### src/rtl/sync_driver.sv
// -----------------------------------------------------------------------------
// sync_driver
//
// Initiator side of the compiled-function sync handshake. It accepts one command
// carrying a single argument and presents that argument to a compiled DUT on in0.
// It then waits for out0 and returns one response beat. The beat carries the
// result, the number of cycles spent in the call, and a timeout flag.
//
// Handshake rule used on every channel (cmd, dut in, dut out, rsp): a beat
// transfers on a rising clock edge where valid & ready are both high. Once the
// sender raises valid, it holds valid and its payload stable until the transfer
// happens. The only exception is a timeout abort, which drops dut_in_valid
// without a transfer. After an abort the DUT must be reset before it is used
// again.
//
// Ports
//   clk, nrst       clock (rising edge) and asynchronous active-low reset
//   cmd_valid/ready command channel, cmd_arg is the argument
//   dut_in_valid    to DUT in_valid, dut_in0 carries the latched argument
//   dut_in_ready    from DUT in_ready
//   dut_out_valid   from DUT out_valid, dut_out0 carries the result
//   dut_out_ready   to DUT out_ready
//   rsp_valid/ready response channel: rsp_data, rsp_cycles, rsp_timeout
//   busy            high whenever a call is in progress (state != IDLE)
//   dbg_state       current FSM state (IDLE=0, ISSUE=1, WAIT=2, RESP=3)
// -----------------------------------------------------------------------------
module sync_driver #(
    parameter int N       = 16,
    parameter int CNT_W   = 8,
    parameter int TIMEOUT = 200
) (
    input  logic             clk,
    input  logic             nrst,
    input  logic             cmd_valid,
    output logic             cmd_ready,
    input  logic [N-1:0]     cmd_arg,
    output logic             dut_in_valid,
    input  logic             dut_in_ready,
    output logic [N-1:0]     dut_in0,
    input  logic             dut_out_valid,
    output logic             dut_out_ready,
    input  logic [N-1:0]     dut_out0,
    output logic             rsp_valid,
    input  logic             rsp_ready,
    output logic [N-1:0]     rsp_data,
    output logic [CNT_W-1:0] rsp_cycles,
    output logic             rsp_timeout,
    output logic             busy,
    output logic [1:0]       dbg_state
);

    typedef enum logic [1:0] {
        S_IDLE  = 2'd0,
        S_ISSUE = 2'd1,
        S_WAIT  = 2'd2,
        S_RESP  = 2'd3
    } state_t;

    // The comparison is done one bit wider than the counter. This keeps the
    // limit test correct even when TIMEOUT sits just below 2**CNT_W.
    localparam logic [CNT_W:0]   LIMIT_W   = (CNT_W+1)'(TIMEOUT);
    localparam logic [CNT_W-1:0] TIMEOUT_C = CNT_W'(TIMEOUT);

    state_t            state_q, state_d;
    logic [CNT_W-1:0]  counter_q, counter_d;
    logic              dut_in_valid_q, dut_in_valid_d;
    logic              dut_out_ready_q, dut_out_ready_d;
    logic [N-1:0]      dut_in0_q, dut_in0_d;
    logic              rsp_valid_q, rsp_valid_d;
    logic [N-1:0]      rsp_data_q, rsp_data_d;
    logic [CNT_W-1:0]  rsp_cycles_q, rsp_cycles_d;
    logic              rsp_timeout_q, rsp_timeout_d;

    logic [CNT_W:0]    cnt_next_w;
    logic              at_limit;
    logic              in_hs;
    logic              out_hs;

    // cnt_next_w is the count including the current cycle. When it reaches
    // TIMEOUT and no handshake moves the call forward, the call is aborted.
    assign cnt_next_w = {1'b0, counter_q} + (CNT_W+1)'(1);
    assign at_limit   = (cnt_next_w >= LIMIT_W);
    assign in_hs      = dut_in_valid_q & dut_in_ready;
    assign out_hs     = dut_out_ready_q & dut_out_valid;

    // ------------------------------------------------------------------
    // State and output registers
    // ------------------------------------------------------------------
    always_ff @(posedge clk or negedge nrst) begin
        if (!nrst) begin
            state_q         <= S_IDLE;
            counter_q       <= '0;
            dut_in_valid_q  <= 1'b0;
            dut_out_ready_q <= 1'b0;
            dut_in0_q       <= '0;
            rsp_valid_q     <= 1'b0;
            rsp_data_q      <= '0;
            rsp_cycles_q    <= '0;
            rsp_timeout_q   <= 1'b0;
        end else begin
            state_q         <= state_d;
            counter_q       <= counter_d;
            dut_in_valid_q  <= dut_in_valid_d;
            dut_out_ready_q <= dut_out_ready_d;
            dut_in0_q       <= dut_in0_d;
            rsp_valid_q     <= rsp_valid_d;
            rsp_data_q      <= rsp_data_d;
            rsp_cycles_q    <= rsp_cycles_d;
            rsp_timeout_q   <= rsp_timeout_d;
        end
    end

    // ------------------------------------------------------------------
    // Next-state logic
    // ------------------------------------------------------------------
    always_comb begin
        state_d = state_q;
        case (state_q)
            S_IDLE: begin
                if (cmd_valid) state_d = S_ISSUE;
            end
            S_ISSUE: begin
                // A handshake in the same cycle as the limit takes priority.
                if (in_hs)         state_d = S_WAIT;
                else if (at_limit) state_d = S_RESP;
            end
            S_WAIT: begin
                if (out_hs)        state_d = S_RESP;
                else if (at_limit) state_d = S_RESP;
            end
            S_RESP: begin
                if (rsp_ready) state_d = S_IDLE;
            end
            default: state_d = S_IDLE;
        endcase
    end

    // ------------------------------------------------------------------
    // Output / datapath next values
    // ------------------------------------------------------------------
    always_comb begin
        counter_d       = counter_q;
        dut_in_valid_d  = dut_in_valid_q;
        dut_out_ready_d = dut_out_ready_q;
        dut_in0_d       = dut_in0_q;
        rsp_valid_d     = rsp_valid_q;
        rsp_data_d      = rsp_data_q;
        rsp_cycles_d    = rsp_cycles_q;
        rsp_timeout_d   = rsp_timeout_q;

        case (state_q)
            S_IDLE: begin
                if (cmd_valid) begin
                    dut_in0_d      = cmd_arg;
                    counter_d      = '0;
                    dut_in_valid_d = 1'b1;
                end
            end
            S_ISSUE, S_WAIT: begin
                // The counter saturates at the limit, so it never wraps.
                if (!at_limit) counter_d = cnt_next_w[CNT_W-1:0];

                if (state_q == S_ISSUE && in_hs) begin
                    dut_in_valid_d  = 1'b0;
                    dut_out_ready_d = 1'b1;
                end else if (state_q == S_WAIT && out_hs) begin
                    rsp_data_d      = dut_out0;
                    rsp_cycles_d    = cnt_next_w[CNT_W-1:0];
                    rsp_timeout_d   = 1'b0;
                    dut_out_ready_d = 1'b0;
                    rsp_valid_d     = 1'b1;
                end else if (at_limit) begin
                    dut_in_valid_d  = 1'b0;
                    dut_out_ready_d = 1'b0;
                    rsp_data_d      = '0;
                    rsp_cycles_d    = TIMEOUT_C;
                    rsp_timeout_d   = 1'b1;
                    rsp_valid_d     = 1'b1;
                end
            end
            S_RESP: begin
                if (rsp_ready) rsp_valid_d = 1'b0;
            end
            default: ;
        endcase
    end

    assign cmd_ready     = (state_q == S_IDLE);
    assign busy          = (state_q != S_IDLE);
    assign dbg_state     = state_q;
    assign dut_in_valid  = dut_in_valid_q;
    assign dut_out_ready = dut_out_ready_q;
    assign dut_in0       = dut_in0_q;
    assign rsp_valid     = rsp_valid_q;
    assign rsp_data      = rsp_data_q;
    assign rsp_cycles    = rsp_cycles_q;
    assign rsp_timeout   = rsp_timeout_q;

endmodule

### config.mk
export PLATFORM = ihp-sg13g2
export DESIGN_NAME = sync_driver
export DESIGN_NICKNAME = d
export VERILOG_FILES = /design/src/rtl/sync_driver.sv
export SDC_FILE = /design/constraint.sdc
export NUM_CORES = 1
export LEC_CHECK = 0
export BUFFER_PORTS_ARGS = -buffer_cell sg13g2_buf_2
export CAP_MARGIN = 20
export CORE_ASPECT_RATIO = 1.4
export CORE_MARGIN = 20
export CORE_UTILIZATION = 34
export DETAILED_ROUTE_END_ITERATION = 10
export GPL_ROUTABILITY_DRIVEN = 0
export PLACE_DENSITY = 0.61
export SYNTH_ARGS = -nofsm -noshare
export SYNTH_HDL_FRONTEND = slang
export SYNTH_SLANG_ARGS = --single-unit
### constraint.sdc
create_clock -name clk -period 1.35 [get_ports clk]
set_input_delay 0.3375 -clock clk [delete_from_list [all_inputs] [get_ports clk]]
set_output_delay 0.3375 -clock clk [all_outputs]
set_load 0.05 [all_outputs]
# Word level (Yosys, flattened, before mapping)
# Index checks and enable logic that the tools add are counted.
# classes
add_sub_neg,1
magnitude_cmp,1
eq_ne,10
muxes,26
n_bitwise,3
reduce_logical,16
# op_table
cell,count
16-bit 2-to-1 mux,2
8-bit 2-to-1 mux,4
8-bit one-hot mux with 2 select lines,1
1-bit 2-to-1 mux,11
2-bit 2-to-1 mux,5
8-bit by 1-bit adder with 9-bit output (second input constant),1
9-bit by 8-bit greater-or-equal comparator with 1-bit output (second input constant),1
3-bit inequality test (second input constant),3
2-bit inequality test (second input constant),4
2-bit one-hot mux with 4 select lines,1
4-bit AND reduction,2
2-bit nonzero test,4
2-bit AND reduction,3
3-bit AND reduction,2
2-bit == test (second input constant),2
1-bit one-hot mux with 2 select lines,2
3-bit nonzero test,1
1-bit AND,2
2-bit by 1-bit == test with 1-bit output (second input constant),1
1-bit logical AND,2
2-bit logical NOT,1
2-bit OR reduction,1
1-bit inverter,1
# word_totals
regBits,54
output_inout_bits,48
elab_cells,66

# Depth between registers and ports, before layout
# Gate-level depths: netlist (run 1).
# depth
depth_word,6
mapped_depth,7
depth_no_buf,6

# Least setup slack after synthesis (run 1)
# No wires, ideal clock.
# synth_timing
path_kind,register to register
startpoint,register state_q[0] (netlist: dbg_state[0])
endpoint,register dut_in0_q[0] (netlist: dut_in0[0])
setup_time_ps,121
arrival_ps,1547
required_ps,1229
slack_ps,-318
path_stages_with_launch,7
synth_period_minus_slack_ps,1668
cell_sequence,dfrbpq_1 -> inv_1 -> nand2_1 -> inv_1 -> nand2_1 -> buf_1 -> mux2_1
# synth_between
elab_chain_len,2
# synth_rtl
element,line,text
"start, declared",64,"state_t state_q, state_d;"
"start signal, assigned",101,state_q <= state_d;
2-bit logical NOT,--,
via cmd_ready,35,"output logic cmd_ready,"
2-bit AND reduction (no source line),--,
"end signal, assigned",105,dut_in0_q <= dut_in0_d;
"end, declared",68,"logic [N-1:0] dut_in0_q, dut_in0_d;"
# The timed path passes the listed nets, and every way through them passes these cells.
# A chain may end at the register's enable or synchronous reset.

# Final worst setup path (run 1)
# layout_timing
startpoint,register state_q[1] (netlist: dbg_state[1])
endpoint,output port cmd_ready
# layout_between
elab_chain_len,1
# layout_rtl
element,line,text
2-bit logical NOT,188,assign cmd_ready = (state_q == S_IDLE);
"end, declared",35,
# Every way passes these cells.

==> reports/qor.csv, run 1 <==
metric,value,unit
grt.total_usage,5.696,%
synth.net_count,304,
clockBufferDepth,2,
design.core.area,13020,sq um
synthesis.area,4661,sq um
yosysMostFrequentCell,dfrbpq_1,
clkLatencyLatePin,0.23,ns
hpwl,8.444,mm
switching_share,35.82,%
tap_cells,0,
post_dp_cell_area,5623,sq um
grt_overflow,0,
yosys.area.top_type,dfrbpq_1,
combinationalPowerShare,40.3,%
postSynthAreaPerCell,17.52,sq um
ant_nets,0,
via_per_inst,5.578,
p_switching,0.002302,W
period_minus_slack,1.265,ns
setup_ws,0.08515,ns
period_share,93.69,%
grt_max_degree,9,
crit_cells,4,
root_buffer,buf_4,
core.rowCount,35,
syn_to_final_growth,24.60,%
holdBufCountCts,0,
startpoint_type,register,
ys_warn_count,1,
whs,0.2651,ns
cp_max_fo,8,
synth.area.top_cells,"dfrbpq_1 57%, mux2_1 6.6%, o21ai_1 5.8%",
diodes,0,
setup_viol,0,
max_freq,0.7906,GHz
io_buffers,85,
cts.sinks,54,
ir_drop,7392,uV
post-route-util,44.61,%
layout-drive-gt1-share,26.97,%
synth_cell_types,26,
ys_ff_latch,54,
min_path_type,input pin to register,
drc,0,
outcome,"complete, no violations",
wl_per_cell,26.07,microns
grt_pass1_wl,15.57,mm
drt-initial-drc-count,80,
worst_pin_slew,0.2360,ns
reg2reg_to,counter_q[1],
fin_area,5808,sq um
seqPwrFrac,49.8,%
cts_buffers,9,
endpoint,cmd_ready,
hold_viol_final,0,
synthTopCellsByCount,"54 x dfrbpq_1, 36 x inv_1, 36 x nand2_1",
synthCells,266,
routed_wl,10.25,mm
die_w,139.0,microns
cts_tree,built,
tns,0,ns
reg2reg_slack,0.14,ns
drv_cap,0,
maxSlewViolCount,0,
cts.htree.levels,3,
dieHeight,178.5,microns
start_util,35.80,%
end_kind,output port,
ys_seq_area_share,56.75,%
crit_arrival,0.93,ns
drt-pass1-iter-count,4,
grt_pass1_vias,2240,
crit_path_cell_trace,inv_1 > nand2_2 > inv_4 > buf_2,
r2r_cells,5,
p_int,0.004123,W
r2r-start,counter_q[3],
yosysTopAreaCellShare,56.75,%
die_area,24810,sq um
grt_antenna_before_repair,0,
slew_headroom,90.59,%
post-place-ws,0.06906,ns
path_buf_inv,3,
io_pins,86,
skew,0.01004,ns
via_count,2192,
path_class,register to output port,
finalNetCount,426,
setup.worst_path.start,dbg_state[1],
p_leak,476.4,nW
cp_slowest_cell,dfrbpq_1,
path_clk_slew,0.05,ns
crit_required,1.01,ns
drv_fanout,0,
powerDensity,1106,nW/um^2
slowest_delay,0.26,ns
rsz0062_at_grt,false,
crit_family,buffers and inverters,
synthFlopType,dfrbpq_1,
clkPwrFrac,9.9,%
## registers in the layout, indices dropped and copies added, names as in the netlist, 2 cells and up
signal	cells
dbg_state	2
dut_in0	16
rsp_data	16
rsp_cycles	8
counter_q	8
## logic make-up after synthesis
group | Yosys count | synth area share (%)
AO/OA/AOI/OAI | 59 | 12.61
buffers and inverters | 48 | 6.929
multiplexers | 17 | 6.618
AND/OR/NAND/NOR | 79 | 14.29
flip-flops | 54 | 56.75
XOR/XNOR | 9 | 2.803
## repair_timing
item	4_1_cts	5_1_grt
resized for setup	0	0
endpoints found under the setup margin	0	4
setup buffers	0	1
## worst register-to-register path, stage by stage (launching register included)
cell and delay (ns):
dfrbpq_1 0.24, nor3_1 0.22, a21o_1 0.19, buf_1 0.16
a21oi_1 0.10, nor4_1 0.15
## power groups by stage
stage	sequential, W	clock [W]	combinational (W)
floorplan	0.00402	0	0.00101
global placement	0.00323	0	0.00257
detailed placement	0.00324	0	0.00260
CTS	0.00321	0.000661	0.00261
global route	0.00325	0.000719	0.00277
finish	0.00320	0.000635	0.00259
## per-stage QoR
stage / std cells / power (W)
after floorplan: 266 / 0.005032
after global placement: 375 / 0.005800
after detailed placement: 376 / 0.005843
after CTS: 392 / 0.006483
after global routing: 393 / 0.006741
final: 393 / 0.006426
## layer usage
metal   track usage, %  wire, microns  part of all wire [%]
Metal3           7.397           3740                    37
Metal4               0            149                   1.5
Metal5               0              0                     0
Metal2           16.67           6357                    62
## worst min path at each step
stage | from | endpoint | slack (ns) | cells after the start
6_report | dut_out0[1] | rsp_data[1] | 0.27 | 3
5_1_grt | dut_out0[13] | rsp_data[13] | 0.24 | 3
4_1_cts | dut_out0[13] | rsp_data[13] | 0.25 | 3
3_5_place_dp | rsp_data[13] | rsp_data[13] | 0.29 | 2
3_3_place_gp | rsp_timeout | rsp_timeout | 0.29 | 2
2_1_floorplan | counter_q[7] | counter_q[7] | 0.31 | 2
## area by class of cell
type | instances | area (sq um)
Sequential cell | 54 | 2647
Fill cell | 813 | 7210
Inverter | 36 | 201.4
Multi-Input combinational cell | 164 | 1696
Clock inverter | 2 | 10.89
Timing Repair Buffer | 123 | 1085
Clock buffer | 14 | 166.9
## cell usage in the layout, fill, tap and decap left out, drive strengths merged
cell type / n
or4: 1
nand2: 36
nor2b: 2
xor2: 2
mux2: 17
a221oi: 6
nor3: 11
nor4: 2
a22oi: 3
nand2b: 3
nand4: 1
inv: 38
o21ai: 30
dfrbpq: 54
buf: 137
nor2: 9
and3: 1
xnor2: 7
and2: 5
a21o: 4
and4: 3
nand3: 5
a21oi: 16
No activity file was read; power rests on OpenSTA's default activity.
==> run 2: changes to the inputs <==
--- a/config.mk
+++ b/config.mk
@@ -5,14 +5,17 @@
 export SDC_FILE = /design/constraint.sdc
 export NUM_CORES = 1
 export LEC_CHECK = 0
+export ABC_CLOCK_PERIOD_IN_PS = 1350
 export BUFFER_PORTS_ARGS = -buffer_cell sg13g2_buf_2
 export CAP_MARGIN = 20
+export CELL_PAD_IN_SITES_DETAIL_PLACEMENT = 1
+export CELL_PAD_IN_SITES_GLOBAL_PLACEMENT = 2
 export CORE_ASPECT_RATIO = 1.4
 export CORE_MARGIN = 20
-export CORE_UTILIZATION = 34
+export CORE_UTILIZATION = 33
 export DETAILED_ROUTE_END_ITERATION = 10
 export GPL_ROUTABILITY_DRIVEN = 0
-export PLACE_DENSITY = 0.61
+export PLACE_DENSITY = 0.84
 export SYNTH_ARGS = -nofsm -noshare
 export SYNTH_HDL_FRONTEND = slang
 export SYNTH_SLANG_ARGS = --single-unit
==> run 2 against run 1 <==
Total power rose by 0.79%. Maximum frequency rose by 1.0%. Largest cell class unchanged. Flip-flop and latch count did not move. Critical path depth fell by 2. Highest routed layer unchanged. Non-clock buffer count did not move. Via count rose by 2.8%. First-iteration DRC count fell by 13%.
==> reports/qor.csv, run 2 (synthesis gave the netlist of run 1 again) <==
metric,value,unit,change
powerDensity,1116,nW/um^2,was 1106 nW/um^2
setup_viol,0,,unchanged
slowest_delay,0.28,ns,was 0.26 ns
post-place-ws,-0.01518,ns,was 0.06906 ns
cp_max_fo,7,,was 8
p_switching,0.002356,W,was 0.002302 W
grt_antenna_before_repair,0,,unchanged
switching_share,36.38,%,was 35.82%
clkPwrFrac,10.2,%,was 9.9%
path_class,register to output port,,unchanged
clkLatencyLatePin,0.24,ns,was 0.23 ns
post-route-util,42.71,%,was 44.61%
drc,0,,unchanged
slew_headroom,90.59,%,about the same
fill_cells,956,,was 813
crit_required,1.01,ns,about the same
crit_arrival,0.91,ns,was 0.93 ns
period_share,92.74,%,was 93.69%
postCtsSetupRepairBufs,0,,unchanged
grt.total_usage,6.081,%,was 5.696%
cts_buffers,9,,unchanged
die_area,25370,sq um,"was 24,810 sq um"
period_minus_slack,1.252,ns,was 1.265 ns
r2r_cells,5,,unchanged
drv_fanout,0,,unchanged
setup_ws,0.09807,ns,was 0.08515 ns
ant_nets,0,,unchanged
syn_to_final_growth,24.48,%,was 24.60%
drt-pass1-iter-count,4,,unchanged
routed_wl,11.17,mm,was 10.25 mm
grt_util_metal3,8.664,%,was 7.397%
crit_path_cell_trace,buf_1 > buf_2,,was inv_1 > nand2_2 > inv_4 > buf_2
skew,0.01382,ns,was 0.01004 ns
ir_drop,8319,uV,was 7392 uV
cts_tree,built,,unchanged
tap_cells,0,,unchanged
maxSlewViolCount,0,,unchanged
whs_endpoint,rsp_data[10],,was rsp_data[1]
dieHeight,180.6,microns,was 178.5 microns
seqPwrFrac,49.5,%,was 49.8%
min_path_type,input pin to register,,unchanged
wl_per_cell,28.41,microns,was 26.07 microns
outcome,"complete, no violations",,unchanged
p_leak,481.2,nW,was 476.4 nW
drv_cap,0,,unchanged
cp_slowest_cell,dfrbpq_1,,unchanged
drt-initial-drc-count,70,,was 80
fin_area,5802,sq um,was 5808 sq um
hold_depth,3,,unchanged
final_common_cell,buf_2,,unchanged
post_dp_cell_area,5612,sq um,was 5623 sq um
hold_viol_final,0,,unchanged
use_metal4,0,%,unchanged
hpwl,8.921,mm,was 8.444 mm
reg2reg_to,rsp_data[9],,was counter_q[1]
root_buffer,buf_4,,unchanged
grt_overflow,0,,unchanged
via_count,2254,,"was 2,192"
grt_pass1_wl,17.28,mm,was 15.57 mm
diodes,0,,unchanged
rsz0062_at_grt,false,,unchanged
crit_family,buffers and inverters,,unchanged
start_util,34.31,%,was 35.80%
r2r-start,dbg_state[1],,was counter_q[3]
cts.sinks,54,,unchanged
die_w,140.4,microns,was 139.0 microns
hold_path_startpoint,dut_out0[10],,was dut_out0[1]
reg2reg_slack,0.15,ns,was 0.14 ns
top_usage_layer,Metal2,,unchanged
final_cell_mix,"88 x buf_2, 53 x dfrbpq_1, 38 x buf_1, 36 x inv_1, 35 x nand2_1",,"was 90 x buf_2, 53 x dfrbpq_1, 37 x inv_1, 35 x nand2_1, 34 x buf_1"
path_clk_slew,0.05,ns,about the same
core.rowCount,36,,was 35
io_pins,86,,unchanged
design.core.area,13590,sq um,"was 13,020 sq um"
worst_pin_slew,0.2359,ns,was 0.2360 ns
startpoint_type,register,,unchanged
grt_max_degree,9,,unchanged
use_metal2,16.56,%,was 16.67%
clockBufferDepth,2,,unchanged
cts.htree.levels,3,,unchanged
finalNetCount,426,,unchanged
p_int,0.004120,W,was 0.004123 W
path_buf_inv,2,,was 3
layout-drive-gt1-share,26.72,%,was 26.97%
via_per_inst,5.735,,was 5.578
combinationalPowerShare,40.3,%,about the same
max_freq,0.7988,GHz,was 0.7906 GHz
end_kind,output port,,unchanged
io_buffers,85,,unchanged
grt_pass1_vias,2464,,"was 2,240"
[run 2: through the flow]
step	instances	hold slack, ns	total power, W	TNS [ns]
2_1_floorplan	266	0.3105	0.005032	0
4_1_cts	393	0.2488	0.006542	0
6_report	393	0.2634	0.006477	0
3_5_place_dp	377	0.2915	0.005877	-0.01729
5_1_grt	393	0.2373	0.006809	0
3_3_place_gp	377	0.2864	0.005841	0
[run 2: final cells by class]
| class | count | area, sq um | area share [%] |
|---|---|---|---|
| Clock inverter | 2 | 10.89 | 0.1876 |
| Inverter | 36 | 203.2 | 3.502 |
| Clock buffer | 14 | 166.9 | 2.877 |
| Sequential cell | 54 | 2647 | 45.62 |
| Multi-Input combinational cell | 164 | 1707 | 29.42 |
| Timing Repair Buffer | 123 | 1067 | 18.39 |
[run 2: worst max path at each step]
stage | startpoint | to | slack [ns] | depth (start not counted)
after global placement | dut_out_valid | rsp_data[9] | 0.03 | 6
after CTS | dbg_state[1] | cmd_ready | 0.04 | 4
after floorplan | dbg_state[1] | dut_in0[0] | 0.05 | 6
final | dbg_state[1] | dbg_state[1] | 0.1 | 2
after global routing | dbg_state[1] | rsp_data[1] | 0.03 | 5
after detailed placement | dut_out_valid | rsp_data[9] | -0.02 | 6
[run 2: worst reg2reg max path: cells and delay by family, from the launching register on]
family | cells | stage delay (ns)
compound gates | 3 | 0.41
flops | 1 | 0.28
simple gates | 1 | 0.19
buf+inv | 1 | 0.18
[run 2: layer usage]
metal	up-vias	routed length [microns]	part of all wire, %
Metal5	-	0	0
Metal4	0	112	1.0
Metal3	20	4504	40
Metal2	1049	6549	59
Metal1	1185	-	-
[run 2: repair_timing]
action | CTS | global route
gates resized for setup | 0 | 3
setup endpoints to repair | 0 | 9
hold buffers | 0 | 0
[run 2: power by group through the flow]
stage | Clock, W | Combinational, W | Sequential (W)
2_1_floorplan | 0 | 0.00101 | 0.00402
6_report | 0.000658 | 0.00261 | 0.00321
3_5_place_dp | 0 | 0.00262 | 0.00325
4_1_cts | 0.000684 | 0.00264 | 0.00322
5_1_grt | 0.000733 | 0.00281 | 0.00326
3_3_place_gp | 0 | 0.00261 | 0.00323
